**src/rtl/dmem_ctrl.sv**
```systemverilog
// Byte-addressed data memory for the load/store stage: RV32/RV64 access sizes,
// request/response handshake, fault reporting and a self-initialising counting pattern.
module dmem_ctrl #(
    parameter int unsigned XLEN        = 32,
    parameter int unsigned DEPTH_BYTES = 64,
    parameter int unsigned ADDR_W      = 32
) (
    input  logic              clk,
    input  logic              rst,
    input  logic              req_valid,
    output logic              req_ready,
    input  logic              req_we,
    input  logic [2:0]        req_funct3,
    input  logic [ADDR_W-1:0] req_addr,
    input  logic [XLEN-1:0]   req_wdata,
    output logic              resp_valid,
    output logic [XLEN-1:0]   resp_rdata,
    output logic              resp_err,
    output logic              init_busy
);

    localparam int unsigned NB    = XLEN / 8;
    localparam int unsigned WORDS = DEPTH_BYTES / NB;
    localparam int unsigned IDX_W = $clog2(DEPTH_BYTES);
    localparam int unsigned W_W   = (WORDS > 1) ? $clog2(WORDS) : 1;

    typedef enum logic [1:0] {StInit, StIdle, StResp} state_e;

    state_e          state_q, state_d;
    logic [W_W-1:0]  w_q, w_d;
    logic [XLEN-1:0] rdata_q;
    logic            err_q;
    logic [7:0]      mem [DEPTH_BYTES];

    logic            accept;
    logic [3:0]      size_bytes;
    logic            legal, aligned, in_range, err;
    logic [ADDR_W:0] end_addr;
    logic [XLEN-1:0] raw, ld;

    // rst gates the handshake combinationally so a reset in RESP drops the response.
    assign req_ready  = (state_q == StIdle) && !rst;
    assign resp_valid = (state_q == StResp) && !rst;
    assign init_busy  = (state_q == StInit);
    assign resp_rdata = rdata_q;
    assign resp_err   = err_q;
    assign accept     = req_valid && req_ready;

    always_comb begin
        size_bytes = 4'd1 << req_funct3[1:0];
        if (req_we) begin
            legal = (req_funct3 inside {3'b000, 3'b001, 3'b010}) ||
                    ((XLEN == 64) && (req_funct3 == 3'b011));
        end else begin
            legal = (req_funct3 inside {3'b000, 3'b001, 3'b010, 3'b100, 3'b101}) ||
                    ((XLEN == 64) && (req_funct3 inside {3'b011, 3'b110}));
        end
        case (req_funct3[1:0])
            2'b01:   aligned = !req_addr[0];
            2'b10:   aligned = (req_addr[1:0] == 2'b00);
            2'b11:   aligned = (req_addr[2:0] == 3'b000);
            default: aligned = 1'b1;
        endcase
        // One extra bit so addresses near the top of the space cannot wrap into range.
        end_addr = {1'b0, req_addr} + (ADDR_W+1)'(size_bytes) - (ADDR_W+1)'(1);
        in_range = end_addr < (ADDR_W+1)'(DEPTH_BYTES);
        err      = !(legal && aligned && in_range);
    end

    always_comb begin
        raw = '0;
        for (int i = 0; i < NB; i++) begin
            raw[8*i +: 8] = mem[req_addr[IDX_W-1:0] + IDX_W'(i)];
        end
        case (req_funct3)
            3'b000:  ld = XLEN'($signed(raw[7:0]));
            3'b001:  ld = XLEN'($signed(raw[15:0]));
            3'b010:  ld = XLEN'($signed(raw[31:0]));
            3'b100:  ld = XLEN'(raw[7:0]);
            3'b101:  ld = XLEN'(raw[15:0]);
            3'b110:  ld = XLEN'(raw[31:0]);
            default: ld = raw;
        endcase
    end

    always_comb begin
        state_d = state_q;
        w_d     = w_q;
        unique case (state_q)
            StInit: begin
                if (w_q == W_W'(WORDS - 1)) begin
                    state_d = StIdle;
                    w_d     = '0;
                end else begin
                    w_d = w_q + W_W'(1);
                end
            end
            StIdle:  if (req_valid) state_d = StResp;
            StResp:  state_d = StIdle;
            default: state_d = StInit;
        endcase
    end

    always_ff @(posedge clk) begin
        if (rst) begin
            state_q <= StInit;
            w_q     <= '0;
            rdata_q <= '0;
            err_q   <= 1'b0;
        end else begin
            state_q <= state_d;
            w_q     <= w_d;
            if (accept) begin
                err_q   <= err;
                rdata_q <= (err || req_we) ? '0 : ld;
            end
        end
    end

    always_ff @(posedge clk) begin
        if (!rst) begin
            if (state_q == StInit) begin
                for (int i = 0; i < NB; i++) begin
                    mem[IDX_W'(32'(w_q) * NB + i)] <= 8'(32'(w_q) * NB + i);
                end
            end else if (accept && req_we && !err) begin
                for (int i = 0; i < NB; i++) begin
                    if (4'(i) < size_bytes) begin
                        mem[req_addr[IDX_W-1:0] + IDX_W'(i)] <= req_wdata[8*i +: 8];
                    end
                end
            end
        end
    end

endmodule

```
**config.mk**
```make
export PLATFORM = asap7
export DESIGN_NAME = dmem_ctrl
export DESIGN_NICKNAME = d
export VERILOG_FILES = /design/src/rtl/dmem_ctrl.sv
export SDC_FILE = /design/constraint.sdc
export NUM_CORES = 2
export LEC_CHECK = 0
export BUFFER_PORTS_ARGS = -buffer_cell BUFx2_ASAP7_75t_R
export CAP_MARGIN = 10
export CORE_ASPECT_RATIO = 0.5
export CORE_MARGIN = 2
export CORE_UTILIZATION = 30
export CORNER = BC
export CTS_BUF_LIST = BUFx2_ASAP7_75t_R
export DETAILED_ROUTE_END_ITERATION = 16
export RECOVER_POWER = 25
export SLEW_MARGIN = 20
export SYNTH_ARGS = -nofsm -noshare
export SYNTH_HDL_FRONTEND = slang
export SYNTH_SLANG_ARGS = --single-unit
```
**constraint.sdc**
```tcl
# times in ps, capacitances in fF
create_clock -name clk -period 440 [get_ports clk]
set_input_delay 44 -clock clk [delete_from_list [all_inputs] [get_ports clk]]
set_output_delay 44 -clock clk [all_outputs]
set_load 1 [all_outputs]
```
==> qor.txt <==
Status - completed
Min Tclk post-route - 438.7 ps
R2R Setup Slk - 64 ps
Area Overhead vs Synth - 11.61%
Critical Path Source - req_addr[2]
Vias post-DR - 75570
Placed insts - 7469
Final Skew - 14.15 ps
Worst setup EP type - flop
Io pins - 107
Vias in the first global route - 59530
Slew headroom - 5.653%
Die height - 39.13 um
Setup repair after global routing missed its margin - false
Multi-input gate area - 508.4 um2
Cells after Synth - 6700
Worst-skew pair later-pin latency - 110 ps
Period utilization - 99.71%
Critical path arrival - 536 ps
Crit path to - resp_rdata[28]
CP Launch Type - primary input
Worst-path clk slew - 23 ps
Pre-antenna DRT Iters - 6
Net Sw Power - 2.297 mW
Seq/Total Area, Yosys - 21.70%
Cells on worst reg2reg path - 13
Syn_area_per_cell - 0.1105 um2
Critical path cell sequence - BUFx2, BUFx3, BUFx3, AND2x2, NAND2x1, XNOR2x2, NAND2x1, OA21x2, OR3x1, AND3x1, AO21x1, NOR2x1, OR4x1, BUFx2, BUFx3, AO21x1, AOI21x1, BUFx2
Worst hold-check path type - in -> reg
Seq pwr share - 39.0%
Reg2reg start - state_q[0]
Clk sinks - 551
Final hold viol count - 0
DRT M2 WL - 10430 um
Max Freq - 2.279 GHz
FF/Latch Area - 160.7 um2
Layout Nets - 7326
Critical Path RT - 537 ps
Per-cell routed wire length - 4.437 um
Total gr overflow - 0
Fillers - 11790
CORE AREA - 0.002445 mm2
Net Sw Frac - 37.45%
Largest net degree at the start of global routing - 111
Initial core utilization - 30.28%
Cell Area, Synth - 740.4 um2
Share of Yosys cell area claimed by the top area cell type - 21.70%
Number of CTS-inserted buffers - 101
DIE AREA - 0.002905 mm2
Max Slew Vio Count - 0
CTS root buf - BUFx2
Synth Register Bits - 551
Synth Net Count - 6771
Class of the most critical setup path - in -> reg
Cell area power density - 7423 mW/mm2
First-pass GRT wire length - 44840 um
Max VDD drop - 2.887 mV
Yosys warns - 1
Power share of the combinational group - 40.0%
ANT nets after route - 0
GRT Total Usage - 13.35%
Share of layout cells above drive strength 1 - 41.20%
CP max stage cell - BUFx3
DRC Markers - 0
Number of port buffers - 106
Max_cap viols - 0
Cell taking the most area after synthesis - DFFHQNx1
CTS Buffer Depth - 3
H-tree depth - 3
Clock power share - 21.0%
WL final - 34260 um
Std-Cell Rows - 129
M3 Wirelength - 14370 um
Largest cells by area after synthesis - DFFHQNx1 22%, OA211x2 12%, NAND2x1 11%, AO21x1 10%, BUFx2 5.8%
Maximum fanout along the worst path - 69
Chip width - 74.26 um
R2r endpoint - mem[50][6]
Vias per cell - 9.786
Inserted Diodes - 0
Initial DRC count - 2654
Distinct cells, synth - 50
CTS tree - built
Commonest non-fill, non-tap cells in the layout - 922 x NAND2x1, 876 x AO21x1, 755 x OA211x2
P_int - 3.836 mW
Slew @ Worst Pin - 301.9 ps
Commonest non-fill, non-tap cell in the layout - NAND2x1
Gpl congestion - 0.7521
Min Hold Slack - 8.238 ps
# setup viols final - 0
Finished Layout Cells - 7722
DP HPWL - 26440 um
CP peak stage delay - 53 ps
DR WL M4 - 7567 um
Leakage - 612.9 nW
Hold Crit Depth - 7
## worst max-delay path: cells and delay by family
kind            cells  cell delay (ps)
compound gates      4               82
xor+xnor            1               33
buf+inv             6              165
simple gates        7              152
## layer usage
| metal | share of wire [%] | GRT usage (%) |
|---|---|---|
| M7 | 0.27 | 0.2825 |
| M6 | 0.60 | 0.4502 |
| M5 | 4.6 | 3.624 |
| M4 | 22 | 9.927 |
| M3 | 42 | 23.86 |
| M2 | 30 | 27.98 |
## flip-flops by register name (all words and copies together), names as in the netlist
signal / count
mem: 512
resp_rdata: 32
w_q: 4
state_q: 2
resp_err: 1
## synthesized netlist by cell type (all sizes together)
| cell type | n |
|---|---|
| OA33 | 5 |
| NOR3 | 4 |
| OA221 | 1 |
| AOI221 | 8 |
| OA211 | 755 |
| AOI21 | 99 |
| NAND2 | 930 |
| AO33 | 1 |
| AO31 | 9 |
| AND5 | 9 |
| OA222 | 29 |
| AO32 | 94 |
| XNOR2 | 46 |
| OR5 | 17 |
| INV | 497 |
| OA31 | 6 |
| AOI22 | 59 |
| OR4 | 32 |
| AO22 | 62 |
| NOR2 | 276 |
| OR2 | 104 |
| AND2 | 272 |
| OR3 | 333 |
| AND3 | 167 |
| AND4 | 42 |
| AOI211 | 17 |
| AO221 | 88 |
| OA22 | 44 |
| XOR2 | 24 |
| OAI21 | 105 |
| MAJ | 1 |
| BUF | 668 |
| NAND3 | 16 |
| OA21 | 387 |
| AO222 | 5 |
| AO211 | 4 |
| OAI22 | 51 |
| DFFHQN | 551 |
| AO21 | 882 |
## worst min-delay path by stage
stage                  start             end  slack [ps]
2_1_floorplan     mem[45][3]      mem[45][3]          34
3_3_place_gp      mem[45][3]      mem[45][3]          35
3_5_place_dp      mem[45][3]      mem[45][3]          36
4_1_cts        req_wdata[20]      mem[38][4]         0.3
5_1_grt        req_wdata[18]      mem[58][2]         0.6
6_report       req_funct3[2]  resp_rdata[15]           8
## metrics by stage
| step | utilization [%] | setup TNS, ps | setup WS, ps | cell area, um2 | power (mW) |
|---|---|---|---|---|---|
| final | 33.80 | 0 | 1.270 | 826.3 | 6.134 |
| after CTS | 33.83 | 0 | 47.74 | 827.3 | 6.024 |
| after detailed placement | 33.13 | -21550 | -54.12 | 810.0 | 4.815 |
| after global routing | 33.80 | 0 | 19.52 | 826.3 | 6.214 |
| after floorplan | - | -4.468 | -1.679 | 743.9 | 4.238 |
| after global placement | 33.13 | -22529 | -57.06 | 810.0 | 4.809 |
## power groups by stage
| stage | Sequential (mW) | Clock [mW] | Combinational (mW) |
|---|---|---|---|
| 5_1_grt | 2.40 | 1.34 | 2.48 |
| 6_report | 2.39 | 1.29 | 2.45 |
| 4_1_cts | 2.39 | 1.26 | 2.38 |
| 3_5_place_dp | 2.46 | 0 | 2.36 |
| 3_3_place_gp | 2.46 | 0 | 2.35 |
| 2_1_floorplan | 2.41 | 0 | 1.82 |
## cells by family after synthesis
family | share of synthesized area (%)
AOI/OAI and AO/OA | 40.38
DFF | 21.70
xor gates and xnor gates | 1.520
adders and majority gates | 0.01772
buffers and inverters | 9.791
and+or+nand+nor | 26.59
## repair_timing
action,CTS,global route
endpoints found under the hold margin,217,11
setup buffers,0,0
gates resized for setup,0,0
hold buffers,62,8
## final cells by class
cell class	count	area share, %
clock inverters	37	0.2753
well taps	389	1.373
multi-input cells	4984	61.53
repair buffers	1120	13.47
flip-flops and latches	551	19.44
inverters	497	2.641
clock buffers	144	1.270
(Power assumes the default switching activity.)
